This design was run with modified .lib files in place of the original ASAP7 PDK's. Gate delays, capacitances and power were changed (see the excerpt below), so these are not the results of the original ASAP7. The PDK's .lef, .gds and wire RC files are unchanged.

--- config.mk ---
export PLATFORM = asap7
export DESIGN_NAME = vga_beam_sequencer_flat
export DESIGN_NICKNAME = d
export VERILOG_FILES = /design/src/rtl/vga_pkg.sv /design/src/rtl/vga_beam_sequencer_if.sv /design/src/rtl/vga_axis_counter.sv /design/src/rtl/vga_beam_sequencer.sv /design/src/flat_wrapper.sv
export SDC_FILE = /design/constraint.sdc
export NUM_CORES = 1
export LEC_CHECK = 0
export ABC_AREA = 0
export BC_NLDM_LIB_FILES = /design/modified/asap7sc7p5t_AO_RVT_FF_nldm_211120.lib /design/modified/asap7sc7p5t_INVBUF_RVT_FF_nldm_220122.lib /design/modified/asap7sc7p5t_OA_RVT_FF_nldm_211120.lib /design/modified/asap7sc7p5t_SIMPLE_RVT_FF_nldm_211120.lib /design/modified/asap7sc7p5t_SEQ_RVT_FF_nldm_220123.lib
export BUFFER_PORTS_ARGS = -buffer_cell BUFx2_ASAP7_75t_R
export CAP_MARGIN = 10
export CORE_MARGIN = 1
export CORE_UTILIZATION = 55
export CORNER = BC
export CTS_BUF_LIST = BUFx4_ASAP7_75t_R
export CTS_CLUSTER_SIZE = 10
export DETAILED_ROUTE_END_ITERATION = 7
export MAX_ROUTING_LAYER = M5
export PLACE_DENSITY = 0.82
export SYNTH_ARGS = -nofsm -noshare
export SYNTH_HDL_FRONTEND = slang
export SYNTH_SLANG_ARGS = --single-unit
--- constraint.sdc ---
# times in ps, capacitances in fF
create_clock -name clk -period 650 [get_ports clk]
set_input_delay 0 -clock clk [delete_from_list [all_inputs] [get_ports clk]]
set_output_delay 0 -clock clk [all_outputs]
set_load 3 [all_outputs]
--- src/rtl/vga_pkg.sv ---
`default_nettype none
// ============================================================================
//  Module      : vga_pkg
//  Description : Shared types and default 800x600@72 timing for the VGA beam
//                sequencer and its axis counters.
//  Revision    : 1.0 - initial release
// ============================================================================
package vga_pkg;

   // Raster phase of one axis; the order follows the scan order of a line/frame
   typedef enum logic [1:0] {
      ACT  = 2'd0,
      FP   = 2'd1,
      SYNC = 2'd2,
      BP   = 2'd3
   } vga_phase_t;

   typedef logic [10:0] beam_x_t;
   typedef logic [9:0]  beam_y_t;

   // Default 800x600@72 timing (50 MHz pixel clock)
   localparam int C_H_VISIBLE = 800;
   localparam int C_H_FRONT   = 56;
   localparam int C_H_SYNC    = 120;
   localparam int C_H_BACK    = 64;
   localparam int C_V_VISIBLE = 600;
   localparam int C_V_FRONT   = 37;
   localparam int C_V_SYNC    = 6;
   localparam int C_V_BACK    = 23;

endpackage : vga_pkg
`default_nettype wire

--- src/rtl/vga_beam_sequencer_if.sv ---
`default_nettype none
// ============================================================================
//  Module      : vga_beam_sequencer_if
//  Description : Beam/sync bundle between the raster sequencer (master) and
//                the painter / DAC side (slave).
//  Revision    : 1.0 - initial release
// ============================================================================
interface vga_beam_sequencer_if;
   import vga_pkg::*;

   logic    pix_en;
   beam_x_t beam_x;
   beam_y_t beam_y;
   logic    draw;
   logic    hsync;
   logic    vsync;
   logic    frame_start;
   logic    vblank;

   modport master (
      input  pix_en,
      output beam_x, beam_y, draw, hsync, vsync, frame_start, vblank
   );

   modport slave (
      output pix_en,
      input  beam_x, beam_y, draw, hsync, vsync, frame_start, vblank
   );

endinterface : vga_beam_sequencer_if
`default_nettype wire

--- src/rtl/vga_axis_counter.sv ---
`default_nettype none
// ============================================================================
//  Module      : vga_axis_counter
//  Description : Position counter plus ACT/FP/SYNC/BP phase FSM for one
//                raster axis. Advances on step_i, wraps after the back porch.
//  Revision    : 1.0 - initial release
// ============================================================================
module vga_axis_counter #(
   parameter int VISIBLE = 800,
   parameter int FRONT   = 56,
   parameter int SYNC    = 120,
   parameter int BACK    = 64,
   parameter int WIDTH   = 11
) (
   input  wire logic               clk,
   input  wire logic               rst_n,
   input  wire logic               step_i,
   output logic [WIDTH-1:0]        count_o,
   output vga_pkg::vga_phase_t     phase_nxt_o,
   output logic                    wrap_o
);
   import vga_pkg::*;

   localparam int TOTAL = VISIBLE + FRONT + SYNC + BACK;

   // Last position of each phase; the phase changes on the step leaving it
   localparam logic [WIDTH-1:0] C_ACT_END  = WIDTH'(VISIBLE - 1);
   localparam logic [WIDTH-1:0] C_FP_END   = WIDTH'(VISIBLE + FRONT - 1);
   localparam logic [WIDTH-1:0] C_SYNC_END = WIDTH'(VISIBLE + FRONT + SYNC - 1);
   localparam logic [WIDTH-1:0] C_LAST     = WIDTH'(TOTAL - 1);

   // Each phase must be at least one position long for the FSM to visit it
   if (VISIBLE < 1 || FRONT < 1 || SYNC < 1 || BACK < 1) begin : g_chk_phases
      $error("vga_axis_counter: every phase needs a length of at least 1");
   end

   if (TOTAL > (1 << WIDTH)) begin : g_chk_width
      $error("vga_axis_counter: TOTAL does not fit in WIDTH bits");
   end

   logic [WIDTH-1:0]     count_q, count_d;
   vga_pkg::vga_phase_t  phase_q, phase_d;

   // State register: position and phase
   always_ff @(posedge clk or negedge rst_n) begin
      if (!rst_n) begin
         count_q <= '0;
         phase_q <= vga_pkg::ACT;
      end else begin
         count_q <= count_d;
         phase_q <= phase_d;
      end
   end

   // Next state: increment with wrap, phase advances on its last position
   always_comb begin
      count_d = count_q;
      phase_d = phase_q;
      if (step_i) begin
         if (count_q == C_LAST) begin
            count_d = '0;
         end else begin
            count_d = count_q + 1'b1;
         end
         case (phase_q)
            vga_pkg::ACT:  if (count_q == C_ACT_END)  phase_d = vga_pkg::FP;
            vga_pkg::FP:   if (count_q == C_FP_END)   phase_d = vga_pkg::SYNC;
            vga_pkg::SYNC: if (count_q == C_SYNC_END) phase_d = vga_pkg::BP;
            vga_pkg::BP:   if (count_q == C_LAST)     phase_d = vga_pkg::ACT;
            default:                                  phase_d = vga_pkg::ACT;
         endcase
      end
   end

   // Outputs: current position, upcoming phase and the wrap strobe
   always_comb begin
      count_o     = count_q;
      phase_nxt_o = phase_d;
      wrap_o      = step_i && (count_q == C_LAST);
   end

endmodule : vga_axis_counter
`default_nettype wire

--- src/rtl/vga_beam_sequencer.sv ---
`default_nettype none
// ============================================================================
//  Module      : vga_beam_sequencer
//  Description : VGA raster timing generator. Drives beam position, draw,
//                hsync/vsync, frame_start and vblank from two axis counters.
//                Optional macro VGA_SYNC_ALIGN_EN delays hsync/vsync by
//                PAINTER_LAT cycles to match a registered painter pipeline.
//  Revision    : 1.0 - initial release
// ============================================================================
module vga_beam_sequencer #(
   parameter int H_VISIBLE   = vga_pkg::C_H_VISIBLE,
   parameter int H_FRONT     = vga_pkg::C_H_FRONT,
   parameter int H_SYNC      = vga_pkg::C_H_SYNC,
   parameter int H_BACK      = vga_pkg::C_H_BACK,
   parameter int V_VISIBLE   = vga_pkg::C_V_VISIBLE,
   parameter int V_FRONT     = vga_pkg::C_V_FRONT,
   parameter int V_SYNC      = vga_pkg::C_V_SYNC,
   parameter int V_BACK      = vga_pkg::C_V_BACK,
   parameter bit SYNC_ACTIVE = 1'b1,
   parameter int PAINTER_LAT = 1
) (
   input  wire logic              clk,
   input  wire logic              rst_n,
   vga_beam_sequencer_if.master   bus
);
   import vga_pkg::*;

   localparam int H_TOTAL = H_VISIBLE + H_FRONT + H_SYNC + H_BACK;
   localparam int V_TOTAL = V_VISIBLE + V_FRONT + V_SYNC + V_BACK;

   localparam logic C_SYNC_ON  = SYNC_ACTIVE;
   localparam logic C_SYNC_OFF = ~SYNC_ACTIVE;

   if (H_TOTAL > 2048) begin : g_chk_htotal
      $error("vga_beam_sequencer: H_TOTAL exceeds 11-bit beam_x range");
   end

   if (V_TOTAL > 1024) begin : g_chk_vtotal
      $error("vga_beam_sequencer: V_TOTAL exceeds 10-bit beam_y range");
   end

   if (PAINTER_LAT < 1) begin : g_chk_lat
      $error("vga_beam_sequencer: PAINTER_LAT must be at least 1");
   end

   // Reset acts as a frame boundary: the first enabled cycle presents (0,0)
   // with frame_start, and only later enabled cycles move the beam.
   logic        primed_q;
   logic        h_step, v_step, h_wrap, v_wrap;
   vga_phase_t  h_nxt, v_nxt;
   beam_x_t     h_cnt;
   beam_y_t     v_cnt;

   logic        draw_q, hsync_q, vsync_q, vblank_q, frame_start_q;

   assign h_step = bus.pix_en & primed_q;
   assign v_step = h_wrap & bus.pix_en;

   vga_axis_counter #(
      .VISIBLE (H_VISIBLE),
      .FRONT   (H_FRONT),
      .SYNC    (H_SYNC),
      .BACK    (H_BACK),
      .WIDTH   ($bits(beam_x_t))
   ) u_h_axis (
      .clk         (clk),
      .rst_n       (rst_n),
      .step_i      (h_step),
      .count_o     (h_cnt),
      .phase_nxt_o (h_nxt),
      .wrap_o      (h_wrap)
   );

   vga_axis_counter #(
      .VISIBLE (V_VISIBLE),
      .FRONT   (V_FRONT),
      .SYNC    (V_SYNC),
      .BACK    (V_BACK),
      .WIDTH   ($bits(beam_y_t))
   ) u_v_axis (
      .clk         (clk),
      .rst_n       (rst_n),
      .step_i      (v_step),
      .count_o     (v_cnt),
      .phase_nxt_o (v_nxt),
      .wrap_o      (v_wrap)
   );

   // Registered status outputs follow the phases the counters move into
   always_ff @(posedge clk or negedge rst_n) begin
      if (!rst_n) begin
         primed_q      <= 1'b0;
         draw_q        <= 1'b0;
         hsync_q       <= C_SYNC_OFF;
         vsync_q       <= C_SYNC_OFF;
         vblank_q      <= 1'b0;
         frame_start_q <= 1'b0;
      end else begin
         frame_start_q <= bus.pix_en & (~primed_q | v_wrap);
         if (bus.pix_en) begin
            primed_q <= 1'b1;
            draw_q   <= (h_nxt == ACT) && (v_nxt == ACT);
            hsync_q  <= (h_nxt == SYNC) ? C_SYNC_ON : C_SYNC_OFF;
            vsync_q  <= (v_nxt == SYNC) ? C_SYNC_ON : C_SYNC_OFF;
            vblank_q <= (v_nxt != ACT);
         end
      end
   end

`ifdef VGA_SYNC_ALIGN_EN
   logic [PAINTER_LAT-1:0] hs_pipe_q, vs_pipe_q;

   // Delay the syncs to line up with the painter's registered RGB
   always_ff @(posedge clk or negedge rst_n) begin
      if (!rst_n) begin
         hs_pipe_q <= {PAINTER_LAT{C_SYNC_OFF}};
         vs_pipe_q <= {PAINTER_LAT{C_SYNC_OFF}};
      end else begin
         hs_pipe_q[0] <= hsync_q;
         vs_pipe_q[0] <= vsync_q;
         for (int i = 1; i < PAINTER_LAT; i++) begin
            hs_pipe_q[i] <= hs_pipe_q[i-1];
            vs_pipe_q[i] <= vs_pipe_q[i-1];
         end
      end
   end

   assign bus.hsync = hs_pipe_q[PAINTER_LAT-1];
   assign bus.vsync = vs_pipe_q[PAINTER_LAT-1];
`else
   assign bus.hsync = hsync_q;
   assign bus.vsync = vsync_q;
`endif

   assign bus.beam_x      = h_cnt;
   assign bus.beam_y      = v_cnt;
   assign bus.draw        = draw_q;
   assign bus.vblank      = vblank_q;
   assign bus.frame_start = frame_start_q;

endmodule : vga_beam_sequencer
`default_nettype wire
--- src/flat_wrapper.sv ---
// flat-port wrapper written by rule: the top's interface ports become plain ports
module vga_beam_sequencer_flat import vga_pkg::*;
#(
   parameter int H_VISIBLE   = vga_pkg::C_H_VISIBLE,
   parameter int H_FRONT     = vga_pkg::C_H_FRONT,
   parameter int H_SYNC      = vga_pkg::C_H_SYNC,
   parameter int H_BACK      = vga_pkg::C_H_BACK,
   parameter int V_VISIBLE   = vga_pkg::C_V_VISIBLE,
   parameter int V_FRONT     = vga_pkg::C_V_FRONT,
   parameter int V_SYNC      = vga_pkg::C_V_SYNC,
   parameter int V_BACK      = vga_pkg::C_V_BACK,
   parameter bit SYNC_ACTIVE = 1'b1,
   parameter int PAINTER_LAT = 1
)
  (clk, rst_n, bus_pix_en, bus_beam_x, bus_beam_y, bus_draw, bus_hsync, bus_vsync, bus_frame_start, bus_vblank);
  vga_beam_sequencer_if bus_i ();
  input  wire logic clk;
  input  wire logic rst_n;
  input wire logic [$bits(bus_i.pix_en)-1:0] bus_pix_en;
  output wire logic [$bits(bus_i.beam_x)-1:0] bus_beam_x;
  output wire logic [$bits(bus_i.beam_y)-1:0] bus_beam_y;
  output wire logic [$bits(bus_i.draw)-1:0] bus_draw;
  output wire logic [$bits(bus_i.hsync)-1:0] bus_hsync;
  output wire logic [$bits(bus_i.vsync)-1:0] bus_vsync;
  output wire logic [$bits(bus_i.frame_start)-1:0] bus_frame_start;
  output wire logic [$bits(bus_i.vblank)-1:0] bus_vblank;
  assign bus_i.pix_en = bus_pix_en;
  assign bus_beam_x = bus_i.beam_x;
  assign bus_beam_y = bus_i.beam_y;
  assign bus_draw = bus_i.draw;
  assign bus_hsync = bus_i.hsync;
  assign bus_vsync = bus_i.vsync;
  assign bus_frame_start = bus_i.frame_start;
  assign bus_vblank = bus_i.vblank;
  vga_beam_sequencer #(.H_VISIBLE(H_VISIBLE), .H_FRONT(H_FRONT), .H_SYNC(H_SYNC), .H_BACK(H_BACK), .V_VISIBLE(V_VISIBLE), .V_FRONT(V_FRONT), .V_SYNC(V_SYNC), .V_BACK(V_BACK), .SYNC_ACTIVE(SYNC_ACTIVE), .PAINTER_LAT(PAINTER_LAT)) u_core (.clk(clk), .rst_n(rst_n), .bus(bus_i));
endmodule
--- asap7_excerpts/config.mk ---
# From asap7/config.mk (excerpt)
# A value set with ?= is a default, which the design's own settings replace.
export DONT_USE_CELLS          = *x1p*_ASAP7* *xp*_ASAP7*
export DONT_USE_CELLS          += SDF* ICG*
export IO_PLACER_H             ?= M4
export IO_PLACER_V             ?= M5
export PLACE_DENSITY ?= 0.60
export MIN_ROUTING_LAYER       ?= M2
export MIN_CLK_ROUTING_LAYER   ?= M4
export MAX_ROUTING_LAYER       ?= M7
--- asap7_excerpts/tech.lef ---
# From asap7/lef/asap7_tech_1x_201209.lef (excerpt)
LAYER M1
  TYPE ROUTING ;
  DIRECTION VERTICAL ;
  PITCH 0.036 ;
  WIDTH 0.018 ;
END M1
LAYER M2
  TYPE ROUTING ;
  DIRECTION HORIZONTAL ;
  WIDTH 0.018 ;
  PITCH 0.045 0.036 ;
END M2
LAYER M3
  TYPE ROUTING ;
  DIRECTION VERTICAL ;
  PITCH 0.036 ;
  WIDTH 0.018 ;
END M3
LAYER M4
  TYPE ROUTING ;
  DIRECTION HORIZONTAL ;
  PITCH 0.048 ;
  WIDTH 0.024 ;
END M4
LAYER M5
  TYPE ROUTING ;
  DIRECTION VERTICAL ;
  PITCH 0.048 ;
  WIDTH 0.024 ;
END M5
LAYER M6
  TYPE ROUTING ;
  DIRECTION HORIZONTAL ;
  PITCH 0.064 ;
  WIDTH 0.032 ;
END M6
LAYER M7
  TYPE ROUTING ;
  DIRECTION VERTICAL ;
  PITCH 0.064 ;
  WIDTH 0.032 ;
  TYPE ROUTING ;
  DIRECTION VERTICAL ;
END M7
# From asap7/lef/asap7sc7p5t_28_R_1x_220121a.lef (excerpt)
SITE asap7sc7p5t
  CLASS CORE ;
  SIZE 0.054 BY 0.270 ;
END asap7sc7p5t
--- asap7_excerpts/setRC.tcl ---
# From asap7/setRC.tcl (excerpt)
# Resistance in kohm and capacitance in fF, per um of wire. Final timing uses extracted values instead.
set_layer_rc -layer M2 -resistance 4.62311E-02 -capacitance 1.84542E-01
set_layer_rc -layer M3 -resistance 3.63251E-02 -capacitance 1.53955E-01
set_layer_rc -layer M4 -resistance 2.03083E-02 -capacitance 1.89434E-01
set_layer_rc -layer M5 -resistance 1.93005E-02 -capacitance 1.71593E-01
set_layer_rc -layer M6 -resistance 1.18619E-02 -capacitance 1.76146E-01
set_layer_rc -layer M7 -resistance 1.25311E-02 -capacitance 1.47030E-01
set_wire_rc -signal -resistance 3.23151E-02 -capacitance 1.73323E-01
set_wire_rc -clock -resistance 5.13971E-02 -capacitance 1.44549E-01
--- asap7_excerpts/modified/cells.lib ---
/* modified .lib: these are not the original PDK's values */
/* Excerpt of the modified library that the flow read. Cells: for some kinds of gate, the type with
   the most instances after synthesis (run 1). It also covers part of the worst setup path after
   synthesis (run 1). Delay tables are given for some arcs of that path, cut to the rows and columns
   near its slews and loads. Where several tables fit an arc's edges, the slowest sets its delay;
   tables that set no delay on this path are left out. Further tables are examples, with their first
   few index points only. All files have the units and conditions of the first. Other cells,
   attributes and tables are omitted. */
/* /design/modified/asap7sc7p5t_AO_RVT_FF_nldm_211120.lib (modified) */
library (asap7sc7p5t_AO_RVT_FF_nldm_211120) {
  delay_model : table_lookup;
  capacitive_load_unit (1,ff);
  leakage_power_unit : "1pW";
  time_unit : "1ps";
  voltage_unit : "1V";
  input_threshold_pct_fall : 50;
  input_threshold_pct_rise : 50;
  nom_voltage : 0.77;
  output_threshold_pct_fall : 50;
  output_threshold_pct_rise : 50;
  slew_lower_threshold_pct_fall : 10;
  slew_lower_threshold_pct_rise : 10;
  slew_upper_threshold_pct_fall : 90;
  slew_upper_threshold_pct_rise : 90;
  lu_table_template (delay_template_7x7_x1) {
    variable_1 : input_net_transition;
    variable_2 : total_output_net_capacitance;
  }
  cell (AO32x1_ASAP7_75t_R) {
    area : 0.11664;
    pin (Y) {
      direction : output;
      function : "(A1 * A2 * A3) + (B1 * B2)";
      max_capacitance : 46.08;
      timing () {
        related_pin : "A2";
        timing_sense : positive_unate;
        timing_type : combinational;
        when : "(A1 * A3 * !B1 * !B2)";
        cell_rise (delay_template_7x7_x1) {
          index_1 ("10, 20");
          index_2 ("0.72, 1.44, 2.88");
          values ( \
            "27.641, 31.5547, 38.322", \
            "30.7181, 34.6403, 41.4172" \
          );
        }
      }
    }
    pin (A1) {
      direction : input;
      capacitance : 0.50034;
      rise_capacitance : 0.49593;
      fall_capacitance : 0.50034;
    }
    pin (A2) {
      direction : input;
      capacitance : 0.422763;
      rise_capacitance : 0.422763;
      fall_capacitance : 0.419749;
    }
    pin (A3) {
      direction : input;
      capacitance : 0.465703;
      rise_capacitance : 0.465703;
      fall_capacitance : 0.462449;
    }
    pin (B1) {
      direction : input;
      capacitance : 0.437318;
      rise_capacitance : 0.436643;
      fall_capacitance : 0.437318;
    }
    pin (B2) {
      direction : input;
      capacitance : 0.39878;
      rise_capacitance : 0.39878;
      fall_capacitance : 0.394159;
    }
  }
  cell (AOI21x1_ASAP7_75t_R) {
    area : 0.11664;
    leakage_power () {
      value : 81.6005;
    }
    pin (Y) {
      direction : output;
      function : "(!A1 * !B) + (!A2 * !B)";
      max_capacitance : 23.04;
    }
    pin (A1) {
      direction : input;
      capacitance : 1.11581;
      rise_capacitance : 1.10095;
      fall_capacitance : 1.11581;
    }
    pin (A2) {
      direction : input;
      capacitance : 0.980793;
      rise_capacitance : 0.979956;
      fall_capacitance : 0.980793;
    }
    pin (B) {
      direction : input;
      capacitance : 1.11746;
      rise_capacitance : 1.11746;
      fall_capacitance : 1.11522;
    }
  }
}
/* /design/modified/asap7sc7p5t_INVBUF_RVT_FF_nldm_220122.lib (modified) */
library (asap7sc7p5t_INVBUF_RVT_FF_nldm_211120) {
  lu_table_template (delay_template_7x7_x1) {
    variable_1 : input_net_transition;
    variable_2 : total_output_net_capacitance;
  }
  power_lut_template (power_template_7x7_x1) {
    variable_1 : input_transition_time;
    variable_2 : total_output_net_capacitance;
  }
  cell (BUFx6f_ASAP7_75t_R) {
    area : 0.1458;
    leakage_power () {
      value : 227.009;
    }
    pin (Y) {
      direction : output;
      function : "A";
      max_capacitance : 184.32;
      timing () {
        related_pin : "A";
        timing_sense : positive_unate;
        timing_type : combinational;
        cell_rise (delay_template_7x7_x1) {
          index_1 ("5, 10");
          index_2 ("2.88, 5.76, 11.52");
          values ( \
            "14.8689, 17.1281, 21.035", \
            "16.9644, 19.2122, 23.0852" \
          );
        }
      }
    }
    pin (A) {
      direction : input;
      capacitance : 1.42648;
      rise_capacitance : 1.42648;
      fall_capacitance : 1.42269;
    }
  }
  cell (INVx1_ASAP7_75t_R) {
    area : 0.04374;
    leakage_power () {
      value : 17.2866;
    }
    pin (Y) {
      direction : output;
      function : "!A";
      max_capacitance : 46.08;
      timing () {
        related_pin : "A";
        timing_sense : negative_unate;
        timing_type : combinational;
        cell_rise (delay_template_7x7_x1) {
          index_1 ("5, 10, 20");
          index_2 ("0.72, 1.44");
          values ( \
            "5.19954, 7.1766", \
            "6.6792, 8.86013", \
            "8.7732, 11.6701" \
          );
        }
      }
      internal_power () {
        related_pin : "A";
        rise_power (power_template_7x7_x1) {
          index_1 ("5, 10");
          index_2 ("0.72, 1.44");
          values ( \
            "0.149869, 0.154352", \
            "0.144299, 0.146996" \
          );
        }
      }
    }
    pin (A) {
      direction : input;
      capacitance : 0.683716;
      rise_capacitance : 0.683678;
      fall_capacitance : 0.683716;
    }
  }
}
/* /design/modified/asap7sc7p5t_OA_RVT_FF_nldm_211120.lib (modified) */
library (asap7sc7p5t_OA_RVT_FF_nldm_211120) {
  lu_table_template (delay_template_7x7_x1) {
    variable_1 : input_net_transition;
    variable_2 : total_output_net_capacitance;
  }
  cell (OA211x2_ASAP7_75t_R) {
    area : 0.11664;
    leakage_power () {
      value : 84.5999;
    }
    pin (Y) {
      direction : output;
      function : "(A1 * B * C) + (A2 * B * C)";
      max_capacitance : 92.16;
      timing () {
        related_pin : "A2";
        timing_sense : positive_unate;
        timing_type : combinational;
        cell_rise (delay_template_7x7_x1) {
          index_1 ("20, 40");
          index_2 ("1.44, 2.88");
          values ( \
            "40.3837, 45.3846", \
            "47.7169, 52.844" \
          );
        }
      }
    }
    pin (A1) {
      direction : input;
      capacitance : 0.422109;
      rise_capacitance : 0.418578;
      fall_capacitance : 0.422109;
    }
    pin (A2) {
      direction : input;
      capacitance : 0.444927;
      rise_capacitance : 0.444652;
      fall_capacitance : 0.444927;
    }
    pin (B) {
      direction : input;
      capacitance : 0.340873;
      rise_capacitance : 0.340873;
      fall_capacitance : 0.335627;
    }
    pin (C) {
      direction : input;
      capacitance : 0.348864;
      rise_capacitance : 0.348864;
      fall_capacitance : 0.342531;
    }
  }
}
/* /design/modified/asap7sc7p5t_SIMPLE_RVT_FF_nldm_211120.lib (modified) */
library (asap7sc7p5t_SIMPLE_RVT_FF_nldm_250407) {
  lu_table_template (delay_template_7x7) {
    variable_1 : input_net_transition;
    variable_2 : total_output_net_capacitance;
  }
  power_lut_template (power_template_7x7) {
    variable_1 : input_transition_time;
    variable_2 : total_output_net_capacitance;
  }
  cell (AND2x2_ASAP7_75t_R) {
    area : 0.08748;
    cell_leakage_power : 92.3034;
    leakage_power () {
      value : 92.3034;
    }
    pin (Y) {
      direction : output;
      function : "(A * B)";
      max_capacitance : 92.16;
    }
    pin (A) {
      direction : input;
      capacitance : 0.599459;
      rise_capacitance : 0.599459;
      fall_capacitance : 0.58749;
    }
    pin (B) {
      direction : input;
      capacitance : 0.611632;
      rise_capacitance : 0.610707;
      fall_capacitance : 0.611632;
    }
  }
  cell (AND3x1_ASAP7_75t_R) {
    area : 0.08748;
    pin (Y) {
      direction : output;
      function : "(A * B * C)";
      max_capacitance : 46.08;
      timing () {
        related_pin : "C";
        timing_sense : positive_unate;
        timing_type : combinational;
        cell_rise (delay_template_7x7) {
          index_1 ("20, 40");
          index_2 ("1.44, 2.88");
          values ( \
            "29.1757, 35.2056", \
            "31.6057, 37.738" \
          );
        }
      }
    }
    pin (A) {
      direction : input;
      capacitance : 0.692521;
      rise_capacitance : 0.691567;
      fall_capacitance : 0.692521;
    }
    pin (B) {
      direction : input;
      capacitance : 0.649194;
      rise_capacitance : 0.649194;
      fall_capacitance : 0.637353;
    }
    pin (C) {
      direction : input;
      capacitance : 0.684142;
      rise_capacitance : 0.684142;
      fall_capacitance : 0.671487;
    }
  }
  cell (AND4x1_ASAP7_75t_R) {
    area : 0.10206;
    pin (Y) {
      direction : output;
      function : "(A * B * C * D)";
      max_capacitance : 46.08;
      timing () {
        related_pin : "C";
        timing_sense : positive_unate;
        timing_type : combinational;
        cell_rise (delay_template_7x7) {
          index_1 ("40, 80, 160");
          index_2 ("0.72, 1.44");
          values ( \
            "34.5802, 38.5941", \
            "39.2988, 43.401", \
            "46.4112, 50.7218" \
          );
        }
      }
    }
    pin (A) {
      direction : input;
      capacitance : 0.697045;
      rise_capacitance : 0.695771;
      fall_capacitance : 0.697045;
    }
    pin (B) {
      direction : input;
      capacitance : 0.650691;
      rise_capacitance : 0.650691;
      fall_capacitance : 0.639515;
    }
    pin (C) {
      direction : input;
      capacitance : 0.648838;
      rise_capacitance : 0.648838;
      fall_capacitance : 0.63667;
    }
    pin (D) {
      direction : input;
      capacitance : 0.667859;
      rise_capacitance : 0.667859;
      fall_capacitance : 0.654919;
    }
  }
  cell (AND5x1_ASAP7_75t_R) {
    area : 0.11664;
    pin (Y) {
      direction : output;
      function : "(A * B * C * D * E)";
      max_capacitance : 368.64;
      timing () {
        related_pin : "A";
        timing_sense : positive_unate;
        timing_type : combinational;
        cell_rise (delay_template_7x7) {
          index_1 ("20, 40, 80");
          index_2 ("5.76, 11.52, 23.04");
          values ( \
            "57.188, 78.7032, 119.852", \
            "62.9527, 84.5369, 125.708", \
            "70.3481, 92.348, 133.833" \
          );
        }
      }
    }
    pin (A) {
      direction : input;
      capacitance : 0.599728;
      rise_capacitance : 0.597749;
      fall_capacitance : 0.599728;
    }
    pin (B) {
      direction : input;
      capacitance : 0.552301;
      rise_capacitance : 0.552301;
      fall_capacitance : 0.541562;
    }
    pin (C) {
      direction : input;
      capacitance : 0.550804;
      rise_capacitance : 0.550804;
      fall_capacitance : 0.539108;
    }
    pin (D) {
      direction : input;
      capacitance : 0.550462;
      rise_capacitance : 0.550462;
      fall_capacitance : 0.538125;
    }
    pin (E) {
      direction : input;
      capacitance : 0.594029;
      rise_capacitance : 0.594029;
      fall_capacitance : 0.580771;
    }
  }
  cell (NAND2x1_ASAP7_75t_R) {
    area : 0.08748;
    cell_leakage_power : 74.4833;
    leakage_power () {
      value : 74.4833;
    }
    pin (Y) {
      direction : output;
      function : "(!A) + (!B)";
      max_capacitance : 46.08;
      timing () {
        related_pin : "A";
        timing_sense : negative_unate;
        timing_type : combinational;
        cell_rise (delay_template_7x7) {
          index_1 ("5, 10");
          index_2 ("0.72, 1.44, 2.88");
          values ( \
            "12.3304, 15.5139, 21.7024", \
            "14.9364, 18.139, 24.3696" \
          );
        }
      }
    }
    pin (A) {
      direction : input;
      capacitance : 0.895553;
      rise_capacitance : 0.895553;
      fall_capacitance : 0.867607;
    }
    pin (B) {
      direction : input;
      capacitance : 0.896856;
      rise_capacitance : 0.89552;
      fall_capacitance : 0.896856;
    }
  }
  cell (NOR2x1_ASAP7_75t_R) {
    area : 0.08748;
    cell_leakage_power : 44.038;
    leakage_power () {
      value : 44.038;
    }
    pin (Y) {
      direction : output;
      function : "(!A * !B)";
      max_capacitance : 46.08;
      timing () {
        related_pin : "A";
        timing_sense : negative_unate;
        timing_type : combinational;
        cell_rise (delay_template_7x7) {
          index_1 ("5, 10, 20");
          index_2 ("0.72, 1.44");
          values ( \
            "9.33562, 11.9348", \
            "11.0125, 13.6947", \
            "13.1729, 16.3707" \
          );
        }
      }
    }
    pin (A) {
      direction : input;
      capacitance : 0.827974;
      rise_capacitance : 0.80009;
      fall_capacitance : 0.827974;
    }
    pin (B) {
      direction : input;
      capacitance : 0.839184;
      rise_capacitance : 0.839184;
      fall_capacitance : 0.837695;
    }
  }
  cell (OR3x1_ASAP7_75t_R) {
    area : 0.08748;
    cell_leakage_power : 56.0612;
    leakage_power () {
      value : 56.0612;
    }
    pin (Y) {
      direction : output;
      function : "(A) + (B) + (C)";
      max_capacitance : 46.08;
      timing () {
        related_pin : "A";
        timing_sense : positive_unate;
        timing_type : combinational;
        cell_rise (delay_template_7x7) {
          index_1 ("5, 10, 20");
          index_2 ("0.72, 1.44");
          values ( \
            "9.3864, 11.3421", \
            "10.7087, 12.6669", \
            "12.5148, 14.5012" \
          );
        }
      }
    }
    pin (A) {
      direction : input;
      capacitance : 0.738675;
      rise_capacitance : 0.738675;
      fall_capacitance : 0.737288;
    }
    pin (B) {
      direction : input;
      capacitance : 0.692901;
      rise_capacitance : 0.67965;
      fall_capacitance : 0.692901;
    }
    pin (C) {
      direction : input;
      capacitance : 0.730283;
      rise_capacitance : 0.715474;
      fall_capacitance : 0.730283;
    }
  }
  cell (TIEHIx1_ASAP7_75t_R) {
    area : 0.04374;
    cell_leakage_power : 0.423775;
    leakage_power () {
      value : 0.423775;
    }
    pin (H) {
      direction : output;
      function : "1";
    }
  }
  cell (XNOR2x2_ASAP7_75t_R) {
    area : 0.16038;
    cell_leakage_power : 74.0952;
    leakage_power () {
      value : 74.0952;
    }
    pin (Y) {
      direction : output;
      function : "(A * B) + (!A * !B)";
      max_capacitance : 92.16;
      timing () {
        related_pin : "A";
        timing_sense : non_unate;
        timing_type : combinational;
        cell_rise (delay_template_7x7) {
          index_1 ("5, 10");
          index_2 ("1.44, 2.88, 5.76");
          values ( \
            "20.5279, 22.7727, 26.8028", \
            "21.6718, 23.9219, 27.9479" \
          );
        }
      }
      internal_power () {
        related_pin : "B";
        rise_power (power_template_7x7) {
          index_1 ("5, 10");
          index_2 ("1.44, 2.88");
          values ( \
            "0.98657, 1.00214", \
            "0.977145, 0.991783" \
          );
        }
      }
    }
    pin (A) {
      direction : input;
      capacitance : 0.844147;
      rise_capacitance : 0.839147;
      fall_capacitance : 0.844147;
    }
    pin (B) {
      direction : input;
      capacitance : 0.791185;
      rise_capacitance : 0.791185;
      fall_capacitance : 0.716209;
    }
  }
}
/* /design/modified/asap7sc7p5t_SEQ_RVT_FF_nldm_220123.lib (modified) */
library (asap7sc7p5t_SEQ_RVT_FF_nldm_220123) {
  lu_table_template (delay_template_7x7) {
    variable_1 : input_net_transition;
    variable_2 : total_output_net_capacitance;
  }
  power_lut_template (passive_power_template_7x1) {
    variable_1 : input_transition_time;
  }
  cell (DFFASRHQNx1_ASAP7_75t_R) {
    area : 0.37908;
    leakage_power () {
      value : 181.137;
    }
    pin (QN) {
      direction : output;
      function : "IQN";
      max_capacitance : 46.08;
      timing () {
        related_pin : "CLK";
        timing_sense : non_unate;
        timing_type : rising_edge;
        cell_rise (delay_template_7x7) {
          index_1 ("5, 10");
          index_2 ("2.88, 5.76");
          values ( \
            "63.9015, 77.2571", \
            "66.0101, 79.363" \
          );
        }
      }
    }
    pin (CLK) {
      direction : input;
      capacitance : 0.573593;
      rise_capacitance : 0.573593;
      fall_capacitance : 0.573372;
      internal_power () {
        when : "(!D * !RESETN * !SETN * !QN)";
        rise_power (passive_power_template_7x1) {
          index_1 ("5, 10, 20");
          values ( \
            "0.30105, 0.296694, 0.292475" \
          );
        }
      }
    }
    pin (D) {
      direction : input;
      capacitance : 0.710709;
      rise_capacitance : 0.710709;
      fall_capacitance : 0.707383;
    }
    pin (RESETN) {
      direction : input;
      capacitance : 0.915316;
      rise_capacitance : 0.915316;
      fall_capacitance : 0.912345;
    }
    pin (SETN) {
      direction : input;
      capacitance : 1.32748;
      rise_capacitance : 1.32481;
      fall_capacitance : 1.32748;
    }
    ff (IQN,IQNN) {
      clear : "!SETN";
      clocked_on : "CLK";
      next_state : "!D";
      preset : "!RESETN";
    }
  }
}
Results with the modified .lib:
Word-level counts from Yosys, hierarchy flattened
Index checks and enable logic that the tools add are counted.
- flip-flop bits (word level): 31
- input bits: 3
- output and inout port bits: 26
- word-level logic and storage cells: 57
- $add $sub $neg: 2
- eq/ne operators: 16
- mux-type cells: 16
- bitwise logic cells: 5
- reductions and logical operators: 8
- operators by type and width (kind ; number):
    equality test 10 bit, second input constant ; 4
    equality test 11 x 10 -> 1 bit, second input constant ; 3
    2-to-1 mux 2 bit ; 10
    one-hot mux 2 bit (4 select lines) ; 2
    equality test 2 bit, second input constant ; 6
    adder 11 x 1 -> 11 bit, second input constant ; 1
    equality test 11 bit, second input constant ; 1
    2-to-1 mux 11 bit ; 1
    adder 10 x 1 -> 10 bit, second input constant ; 1
    2-to-1 mux 10 bit ; 1
    zero test 2 bit ; 4
    equality test 2 x 1 -> 1 bit, second input constant ; 2
    bitwise AND 1 bit ; 3
    logical AND 1 bit ; 3
    2-to-1 mux 1 bit ; 2
    nonzero test 2 bit ; 1
    inverter 1 bit ; 1
    bitwise OR 1 bit ; 1

Longest topological paths before layout
Gate-level depths: netlist (run 1).
- depth after elaboration: 6
- depth in mapped cells: 8
- mapped depth without buffers: 7

Cells and area by module
A second synthesis (run 1) with hierarchy kept.
- cells, all modules: 168
- area total of the unflattened synthesis: 24.392 sq um
- by module, submodules not included (module ; instances ; cells an instance ; area each (sq um) ; sequential area each (sq um)):
    vga_axis_counter at u_core.u_v_axis ; 1 ; 70 ; 10.308 ; 4.549
    vga_axis_counter at u_core.u_h_axis ; 1 ; 71 ; 10.235 ; 4.928
    vga_beam_sequencer ; 1 ; 27 ; 3.849 ; 2.274

Worst setup path after synthesis (run 1)
OpenSTA, ideal clock, no wires.
- path type: register to register
- start: register u_core.u_h_axis.count_q[7], in the netlist u_core.u_h_axis.count_o[7]
- end: register u_core.draw_q, in the netlist u_core.bus.draw
- setup time: 21.4 ps
- arrival time: 294.3 ps
- data required time: 628.6 ps
- path slack: 334.3 ps
- stages on the path, launching flop included: 7
- buffers on the path: 0
- clock period less this slack: 315.7 ps
- cells stage by stage: DFFASRHQNx1 AND4x1 AND4x2 AND5x1 AND3x1 OA211x2 AO32x1
- cells in the longest elaborated chain, start to end: 6
- elaborated cells between the ends (all ways): 16
- those cells by class: eq/ne (4); mux (7); bitwise (1); reduce/logical (4)
- ends and longest elaborated chain (item ; RTL line ; source):
    start: declaration ; vga_axis_counter.sv:41 ; logic [WIDTH-1:0] count_q, count_d;
    start signal: assignment ; vga_axis_counter.sv:50 ; count_q <= count_d;
    equality test 11 bit (tied with other cells) ; vga_axis_counter.sv:69, vga_axis_counter.sv:79 ;
    2-to-1 mux 2 bit (tied with other cells) ; vga_axis_counter.sv:69 ; vga_pkg::BP: if (count_q == C_LAST) phase_d = vga_pkg::ACT;
    one-hot mux 2 bit (4 select lines) or bitwise AND 1 bit (tied branches) ; vga_axis_counter.sv:65, vga_beam_sequencer.sv:57 ;
    2-to-1 mux 2 bit ; vga_axis_counter.sv:59 ; if (step_i) begin
    zero test 2 bit ; vga_beam_sequencer.sv:102 ; draw_q <= (h_nxt == ACT) && (v_nxt == ACT);
    logical AND 1 bit (*) ; vga_beam_sequencer.sv:102 ;
    end signal: assignment ; vga_beam_sequencer.sv:102 ;
    end: declaration ; vga_beam_sequencer.sv:54 ; logic draw_q, hsync_q, vsync_q, vblank_q, frame_start_q;
Every way passes the cells marked *; elsewhere a longest branch is shown, timed or not.
A chain may end at the register's enable or synchronous reset.

Final worst setup path (run 1)
- start: register u_core.u_h_axis.count_q[4], in the netlist u_core.u_h_axis.count_o[4]
- end: register u_core.draw_q, in the netlist u_core.bus.draw
Same word-level chain as after synthesis.

Cells and area after synthesis (run 1), for the excerpt's cell types
- instances and area (cell type ; number ; total area (sq um)):
    INVx1 ; 34 ; 1.487
    DFFASRHQNx1 ; 31 ; 11.751
    XNOR2x2 ; 17 ; 2.726
    OR3x1 ; 16 ; 1.400
    NAND2x1 ; 12 ; 1.050
    AND2x2 ; 7 ; 0.612
    AND3x1 ; 6 ; 0.525
    OA211x2 ; 5 ; 0.583
    AND5x1 ; 4 ; 0.467
    NOR2x1 ; 4 ; 0.350
    AOI21x1 ; 2 ; 0.233
    AND4x1 ; 2 ; 0.204
    BUFx6f ; 1 ; 0.146
    AO32x1 ; 1 ; 0.117
    TIEHIx1 ; 1 ; 0.044
    other types (14) ; 39 ; 4.476
    total ; 182 ; 26.171

Worst setup path after synthesis (run 1), arc by arc
OpenSTA, ideal clock, no wires.
- path type: register to register
- clock arrival at the launching flip-flop: 0.0 ps
- arcs (cell type ; pins ; transitions ; input transition (ps) ; fanout ; load capacitance (fF) ; cell delay (ps)):
    DFFASRHQNx1 ; CLK -> QN ; rise -> rise ; 0.0 ; 7 ; 5.16 ; 72.4
    AND4x1 ; C -> Y ; rise -> rise ; 55.8 ; 1 ; 0.67 ; 36.1
    AND4x2 ; D -> Y ; rise -> rise ; 14.7 ; 4 ; 3.64 ; 43.3
    AND5x1 ; A -> Y ; rise -> rise ; 26.4 ; 3 ; 2.09 ; 45.3
    AND3x1 ; C -> Y ; rise -> rise ; 27.3 ; 3 ; 1.73 ; 31.3
    OA211x2 ; A2 -> Y ; rise -> rise ; 20.5 ; 1 ; 0.42 ; 37.0
    AO32x1 ; A2 -> Y ; rise -> rise ; 14.1 ; 1 ; 0.71 ; 28.8
- arrival time: 294.3 ps
- data required time: 628.6 ps
- path slack: 334.3 ps

Results with the modified .lib:
==> out/summary.txt, run 1 <==
Outcome: finished clean
Largest net degree at the start of global routing: 32
DR vias: 1948
Dpl ws: 322 ps
CTS tree: done
Depth of the CTS H-tree: 2
Drt first pass iters: 4
Row count: 25
Comb pwr share: 36.6%
Seq cells post-synth: 31
Cell variety after synth: 29
Core area: 46.3 µm²
Most frequent cells in the layout: 35 x BUFx2, 34 x INVx1, 31 x DFFASRHQNx1, 31 x TIEHIx1, 17 x XNOR2x2
Post-Place Cells: 288
Hold crit path type: in2async
WL M2: 177 µm
Chip height: 8.90 µm
Slew @ Worst Pin: 148 ps
Setup TNS: 0 ps
Yosys warnings: 1
Clock sinks: 31
Max-cap violations: 0
Fmax: 2.99 GHz
Worst-path cell chain: AND4x1, AND4x2, AND5x1, AND3x1, OA211x2, AO32x1
M4 WL: 42 µm
Startpoint types: flop
Via density per instance: 6.43
P_sw: 93.4 µW
Drt total wl: 479 µm
Cell area after synthesis: 26.2 µm²
Fillers: 259
Top-area cell type share of the netlist area: 44.9%
Reg clk slew, reported paths: 21 ps
Starting Density: 56.5%
Die area: 79.2 µm²
Static Leak: 0.0137 µW
Buf/Inv on CP: 0
Worst setup EP type: flop
DRC errors left: 0
CP Max Fanout: 7
Clock buffer count from CTS: 5
PostCTS Resize Cnt: 0
First-pass GRT wire length: 766 µm
RD Place Congestion: 0.551
Post-DP HPWL: 370 µm
Final Worst Setup Slack: 316 ps
Syn_area_per_cell: 0.144 µm²
WL/cell: 1.58 µm
Clk buf depth: 2
Post-synthesis sequential area ratio: 44.9%
Switching share of power: 43.6%
Final design instance area without fill: 32.0 µm²
CP Class: reg2reg
Share of post-route cells with drive strength above 1: 32.4%
Vias in the first global route: 1693
Placed inst area: 30.7 µm²
Antenna-violating nets left: 0
Postcts setup bufs: 0
Peak per-stage delay on the critical path: 84 ps
Slew Limit Fails: 0
P&R area growth vs syn: 22.5%
Synth area leader: DFFASRHQNx1
I/O pin count: 29
Final hold vios: 0
Final net count: 255
DR top layer: M5
Clk Latency, worst-skew pair: 56 ps
Fin util: 69.2%
Most common cell after layout, fill and taps aside: BUFx2
Period utilisation layout: 51.5%
Worst path required time: 687 ps
Post-layout minimum cycle time: 334 ps
Wire length on M3: 243 µm
VDD IR-drop max: 0.00155 V
Clock share of power: 21.0%
Post-synthesis cell count: 182
Slew headroom: 53.8%
Power Dens Cells: 6690 nW/µm²
ANT cells: 0
GRT overflow: 0
Unrepaired setup endpoints after global routing: no
Int Pwr: 121 µW
Number of DRC markers in iteration 0: 104
Seq pwr share: 42.3%
Critical-path top delay cell: DFFASRHQNx1
Final setup vio count: 0
Worst path top cell family by delay: simple AND/OR/NAND/NOR gates
Die width: 8.90 µm
Top post-synthesis cells by area: DFFASRHQNx1 45%, XNOR2x2 10%, INVx1 5.7%
Crit path DAT: 372 ps
CTS root buffer: BUFx4
Cell Count, Final, Fillers Out: 303
Fin Clk Skew: 3.48 ps
Overall Global Routing Usage: 10.2%
# port buffers: 28
-- cells in the mapped netlist --
master,instances
TIEHIx1,1
NOR3x1,1
BUFx6f,1
OR3x1,16
NOR2x1,4
OAI21x1,4
AND3x1,6
AND2x2,7
AO31x2,1
AND4x2,1
OAI22x1,1
AO21x1,2
AND5x1,4
AOI22x1,1
NAND2x2,1
OA31x2,1
OA21x2,2
OR2x2,4
DFFASRHQNx1,31
OA211x2,5
BUFx3,1
AO32x1,1
OR5x1,6
AND4x1,2
XNOR2x2,17
INVx1,34
NAND2x1,12
AOI21x1,2
OR4x1,13
-- logic make-up (layout without fill, tap and decap cells) --
family	Yosys count	in the layout	synth area share, %
compound gates	20	20	9.64
xor+xnor	17	17	10.4
buf+inv	36	77	6.57
flops	31	31	44.9
other cells	1	31	0.167
simple gates	77	77	28.3
-- layout make-up --
type / instances / area, µm² / area share (%)
clock buffers: 7 / 0.714 / 2.23
well taps: 50 / 1.46 / 4.55
tie cells: 31 / 1.36 / 4.23
repair buffers: 35 / 2.55 / 7.96
multi-input cells: 114 / 12.7 / 39.5
clock inverters: 1 / 0.0729 / 0.227
inverters: 34 / 1.49 / 4.64
flip-flops and latches: 31 / 11.8 / 36.7
-- through the flow --
step | hold slack, ps | power (µW)
2_1_floorplan | -23.3 | 152
5_1_grt | 14.3 | 222
6_report | 11.0 | 214
3_5_place_dp | 26.1 | 170
3_3_place_gp | 26.2 | 169
4_1_cts | 11.0 | 215
-- power by group through the flow --
| stage | combinational (µW) | sequential [µW] | clock, µW |
|---|---|---|---|
| 2_1_floorplan | 64.2 | 88.1 | 0 |
| 3_3_place_gp | 77.2 | 91.7 | 0 |
| 3_5_place_dp | 78.0 | 92.0 | 0 |
| 4_1_cts | 78.9 | 90.5 | 46.0 |
| 5_1_grt | 82.2 | 91.9 | 47.9 |
| 6_report | 78.5 | 90.7 | 45.1 |
-- state kept, by name (all words and copies together) (netlist names) --
register,count
u_core.bus.draw,1
u_core.bus.frame_start,1
u_core.bus.hsync,1
u_core.bus.vblank,1
u_core.bus.vsync,1
u_core.primed_q,1
u_core.u_h_axis.count_o,11
u_core.u_h_axis.phase_q,2
u_core.u_v_axis.count_o,10
u_core.u_v_axis.phase_q,2
-- per-layer routing --
metal	track usage, %	vias up
M1	-	733
M2	17.5	1076
M3	15.3	115
M4	2.64	24
M5	2.77	0
M6	-	0
M7	-	-
-- worst register-to-register path, stage by stage, from the launching register on --
cell and delay, ps:
DFFASRHQNx1 84, AND4x1 41, AND4x2 44, AND5x1 47, AND3x1 32, OA211x2 38
AO32x1 30
-- what timing repair did --
| item | in CTS | in global routing |
|---|---|---|
| setup endpoints to repair | 0 | 0 |
| hold endpoints to repair | 38 | 0 |
| hold buffers | 7 | 0 |
-- final timing paths --
check | from | endpoint | slack, ps | cells after the start
worst min-delay path | rst_n | u_core.bus.frame_start | 11 | 4
worst min register to register | u_core.bus.vblank | u_core.bus.vblank | 57 | 1
min in group clk | bus_pix_en | u_core.primed_q | 12 | 5
worst max register to register | u_core.u_h_axis.count_o[4] | u_core.bus.draw | 316 | 6
max in group asynchronous | rst_n | u_core.u_v_axis.count_o[3] | 606 | 4
worst max-delay path | u_core.u_h_axis.count_o[4] | u_core.bus.draw | 316 | 6
Note: power is estimated with default switching activity, not from simulation.
==> run 2: changes to the inputs <==
clock period = 310 ps   (was 650 ps; I/O delays follow)
Results with the modified .lib:
==> out/summary.txt, run 2 (synthesis results as in run 1) <==
Largest net degree at the start of global routing: 32
R2R Path End: u_core.bus.draw
Drt total wl: 492 µm
Post-Place Cells: 298
DRC errors left: 0
Number of DRC markers in iteration 0: 17
Most common cell after layout, fill and taps aside: BUFx2
Startpoint types: flop
Max FFs per register: 11
Clock sinks: 31
Post-DP HPWL: 374 µm
Reg clk slew, reported paths: 21 ps
Post-layout minimum cycle time: 298 ps
Clock share of power: 18.7%
Comb pwr share: 44.1%
Share of post-route cells with drive strength above 1: 35.4%
Fmax: 3.35 GHz
Slew Limit Fails: 0
Fin Clk Skew: 3.11 ps
Row count: 25
Final design instance area without fill: 33.0 µm²
Crit path DAT: 336 ps
PostCTS Resize Cnt: 0
Vias in the first global route: 1826
Worst-path cell chain: AND4x1, AND4x2, AND5x2, AND3x1, OA211x2, AO32x1
Period utilisation layout: 96.2%
Unrepaired setup endpoints after global routing: no
Clk Latency, worst-skew pair: 56 ps
CTS tree: done
Static Leak: 0.0144 µW
Drt first pass iters: 3
ANT cells: 0
Int Pwr: 259 µW
Via density per instance: 6.27
Hold crit path type: in2async
I/O pin count: 29
Critical-path top delay cell: DFFASRHQNx1
Cell Count, Final, Fillers Out: 313
Die area: 79.2 µm²
GRT overflow: 0
Die width: 8.90 µm
RD Place Congestion: 0.558
Final net count: 266
Multi-input logic area: 12.8 µm²
WL/cell: 1.57 µm
Slew headroom: 53.9%
Peak per-stage delay on the critical path: 64 ps
Worst setup EP type: flop
Reg2Reg Setup Slack: 12 ps
Reg area: 11.8 µm²
Total power: 462 µW
Overall Global Routing Usage: 10.5%
Clock buffer count from CTS: 5
Placed inst area: 31.8 µm²
Chip height: 8.90 µm
Max-cap violations: 0
Power Dens Cells: 14000 nW/µm²
Hold Slack: 8.75 ps
Setup TNS: 0 ps
P&R area growth vs syn: 26.2%
Worst setup path start: u_core.u_h_axis.count_o[9]
Final hold vios: 0
Setup crit end: u_core.bus.draw
CP Max Fanout: 4
Starting Density: 56.5%
P_sw: 204 µW
CP Class: reg2reg
Slew @ Worst Pin: 148 ps
Reg2reg path depth: 6
Outcome: finished clean
# port buffers: 28
Seq pwr share: 37.3%
Fillers: 268
Most frequent cells in the layout: 35 x BUFx2, 34 x INVx1, 31 x DFFASRHQNx1, 31 x TIEHIx1, 17 x XNOR2x2
DR vias: 1961
Worst path required time: 348 ps
VDD IR-drop max: 0.00327 V
Core area: 46.3 µm²
Critical R2R Launch: u_core.u_h_axis.count_o[9]
First-pass GRT wire length: 796 µm
Switching share of power: 44.0%
CTS root buffer: BUFx4
Clk buf depth: 2
Final setup vio count: 0
Antenna-violating nets left: 0
Depth of the CTS H-tree: 2
-- run 2: cell types whose count changed in the layout (fill, tap and decap cells not counted) --
| cell | delta |
|---|---|
| BUFx4 | -2 |
| AND5x2 | +1 |
| BUFx3 | +11 |
| INVx2 | +1 |
| AND5x1 | -1 |
-- run 2: area by class of cell --
cell class / instances / area share, %
clock buffer: 5 / 1.54
sequential: 31 / 35.6
clock inverter: 2 / 0.397
tap: 50 / 4.41
multi-input combinational: 114 / 38.8
inverter: 34 / 4.50
timing repair buffer: 46 / 10.6
tie: 31 / 4.10
-- run 2: worst min path at each step --
stage	start	endpoint	slack, ps	depth (start not counted)
after floorplan	rst_n	u_core.bus.draw	-23	0
after global placement	rst_n	u_core.u_h_axis.count_o[1]	27	1
after detailed placement	rst_n	u_core.u_h_axis.count_o[1]	26	1
after CTS	rst_n	u_core.u_h_axis.count_o[1]	11	4
after global routing	bus_pix_en	u_core.primed_q	13	5
final	rst_n	u_core.u_h_axis.count_o[0]	9	4
-- run 2: what timing repair did --
item                                   CTS  global route
setup endpoints to repair                0             1
setup buffers                            0             1
endpoints found under the hold margin   38             0
hold buffers                             7             0
-- run 2: routing by layer --
| metal | wire [µm] | part of all wire, % | vias up | track usage (%) |
|---|---|---|---|---|
| M1 | - | - | 754 | - |
| M2 | 190 | 39 | 1066 | 17.5 |
| M3 | 239 | 49 | 114 | 16.0 |
| M4 | 42 | 8.5 | 27 | 2.43 |
| M5 | 19 | 3.9 | 0 | 3.60 |
| M6 | 0 | 0 | 0 | - |
| M7 | 0 | 0 | - | - |
-- run 2: through the flow --
stage          utilization (%)  worst slack (ps)
2_1_floorplan                -             0.758
3_3_place_gp              68.7              17.2
3_5_place_dp              68.7              11.5
4_1_cts                   71.2              7.73
5_1_grt                   71.4              4.66
6_report                  71.4              11.8
-- run 2: critical path: cells and delay by family (launching register included) --
kind / cells / cell delay (ps)
DFF: 1 / 64
and+or+nand+nor: 4 / 148
AOI/OAI and AO/OA: 2 / 67
-- run 2: power groups by stage --
stage	registers (µW)	logic [µW]	clock network [µW]
after floorplan	185	135	0
after global placement	175	201	0
after detailed placement	175	203	0
after CTS	172	205	87.9
after global routing	174	213	91.8
final	172	204	86.4
==> run 3: changes to the inputs <==
CORE_UTILIZATION = 48   (was 55)
GPL_ROUTABILITY_DRIVEN = 0   (was default)
PLACE_DENSITY = 0.74   (was 0.82)
Results with the modified .lib:
==> out/summary.txt, run 3 (synthesis results as in run 1) <==
Reg2Reg Setup Slack: 6 ps
CTS tree: done
Hold_sp: bus_pix_en
Fillers: 317
Die area: 88.0 µm²
Fin Clk Skew: 3.38 ps
GRT overflow: 0
Max-cap violations: 0
Cts hold-fix bufs: 6
Postcts setup bufs: 0
Clk Latency, worst-skew pair: 56 ps
Multi-input logic area: 12.8 µm²
Clock buffer count from CTS: 5
Slew Limit Fails: 0
Overall Global Routing Usage: 9.68%
Drt total wl: 497 µm
CTS root buffer: BUFx4
Worst setup EP type: flop
Post-DP HPWL: 382 µm
Hold crit path type: in2reg
Antenna-violating nets left: 0
CP Max Fanout: 5
PostCTS Resize Cnt: 0
Most frequent cells in the layout: 34 x INVx1, 34 x BUFx2, 31 x DFFASRHQNx1, 31 x TIEHIx1, 17 x XNOR2x2
I/O pin count: 29
Vias in the first global route: 1827
CP Class: reg2reg
Slew @ Worst Pin: 144 ps
Die width: 9.38 µm
Final setup vio count: 0
Final net count: 263
Worst setup path start: u_core.u_v_axis.count_o[3]
Clock sinks: 31
Power Dens Cells: 14100 nW/µm²
Final hold vios: 0
Slew headroom: 55.1%
Fmax: 3.29 GHz
Row count: 27
Starting Density: 48.9%
Share of post-route cells with drive strength above 1: 34.9%
Critical R2R Launch: u_core.u_v_axis.count_o[3]
# port buffers: 28
Total power: 466 µW
P&R area growth vs syn: 26.3%
Post-Place Cells: 301
Clk buf depth: 2
Depth of the CTS H-tree: 2
Core area: 53.5 µm²
Fin util: 61.7%
Post-layout minimum cycle time: 304 ps
Number of DRC markers in iteration 0: 12
Reg area: 11.8 µm²
Outcome: finished clean
Static Leak: 0.0144 µW
Startpoint types: flop
Largest net degree at the start of global routing: 32
Chip height: 9.38 µm
Period utilisation layout: 97.9%
WL/cell: 1.58 µm
Unrepaired setup endpoints after global routing: no
Cell Count, Final, Fillers Out: 315
First-pass GRT wire length: 839 µm
Max FFs per register: 11
DR vias: 1972
Crit path DAT: 342 ps
Worst path required time: 348 ps
Setup TNS: 0 ps
DRC errors left: 0
Final design instance area without fill: 33.1 µm²
VDD IR-drop max: 0.00274 V
Placed inst area: 31.9 µm²
Reg clk slew, reported paths: 23 ps
Drt first pass iters: 3
ANT cells: 0
Via density per instance: 6.26
[run 3: final cells by class]
class                           count  share of cell area, %
Multi-Input combinational cell    114                   38.8
Sequential cell                    31                   35.6
Timing Repair Buffer               43                   10.1
Tap cell                           54                   4.76
Inverter                           34                   4.50
Tie cell                           31                   4.10
Clock buffer                        5                   1.54
Clock inverter                      3                  0.662
[run 3: worst paths after layout]
| kind | end | depth (start not counted) |
|---|---|---|
| max | u_core.bus.draw | 6 |
| min | u_core.u_h_axis.count_o[0] | 4 |
| max reg2reg | u_core.bus.draw | 6 |
| min reg2reg | u_core.bus.vblank | 1 |
| max in group asynchronous | u_core.u_v_axis.count_o[2] | 4 |
| min in group asynchronous | u_core.u_h_axis.count_o[1] | 4 |
[run 3: where the power goes]
group | internal, µW | switching (µW)
registers | 146 | 27.7
clock network | 32.3 | 60.8
logic | 80.5 | 119
[run 3: stage by stage]
step	hold slack (ps)	setup slack (ps)
detailed placement	26.4	12.6
global placement	27.0	16.9
finish	2.78	6.38
floorplan	-23.3	0.758
CTS	1.68	7.79
global route	2.55	0.923
[run 3: worst max-delay path, cell delays in order, from the launching register on]
cell	delay [ps]
DFFASRHQNx1	77
INVx1	20
AND5x1	45
AND5x2	45
AND3x1	31
OA211x2	38
AO32x1	29
[run 3: layer usage]
layer  up-vias  routed length, µm  track usage (%)
M1         749                  -                -
M2        1083                195             17.1
M3         117                244             14.5
M4          23                 41             2.39
M5           0                 15             2.21
M6           0                  0                -
M7           -                  0                -
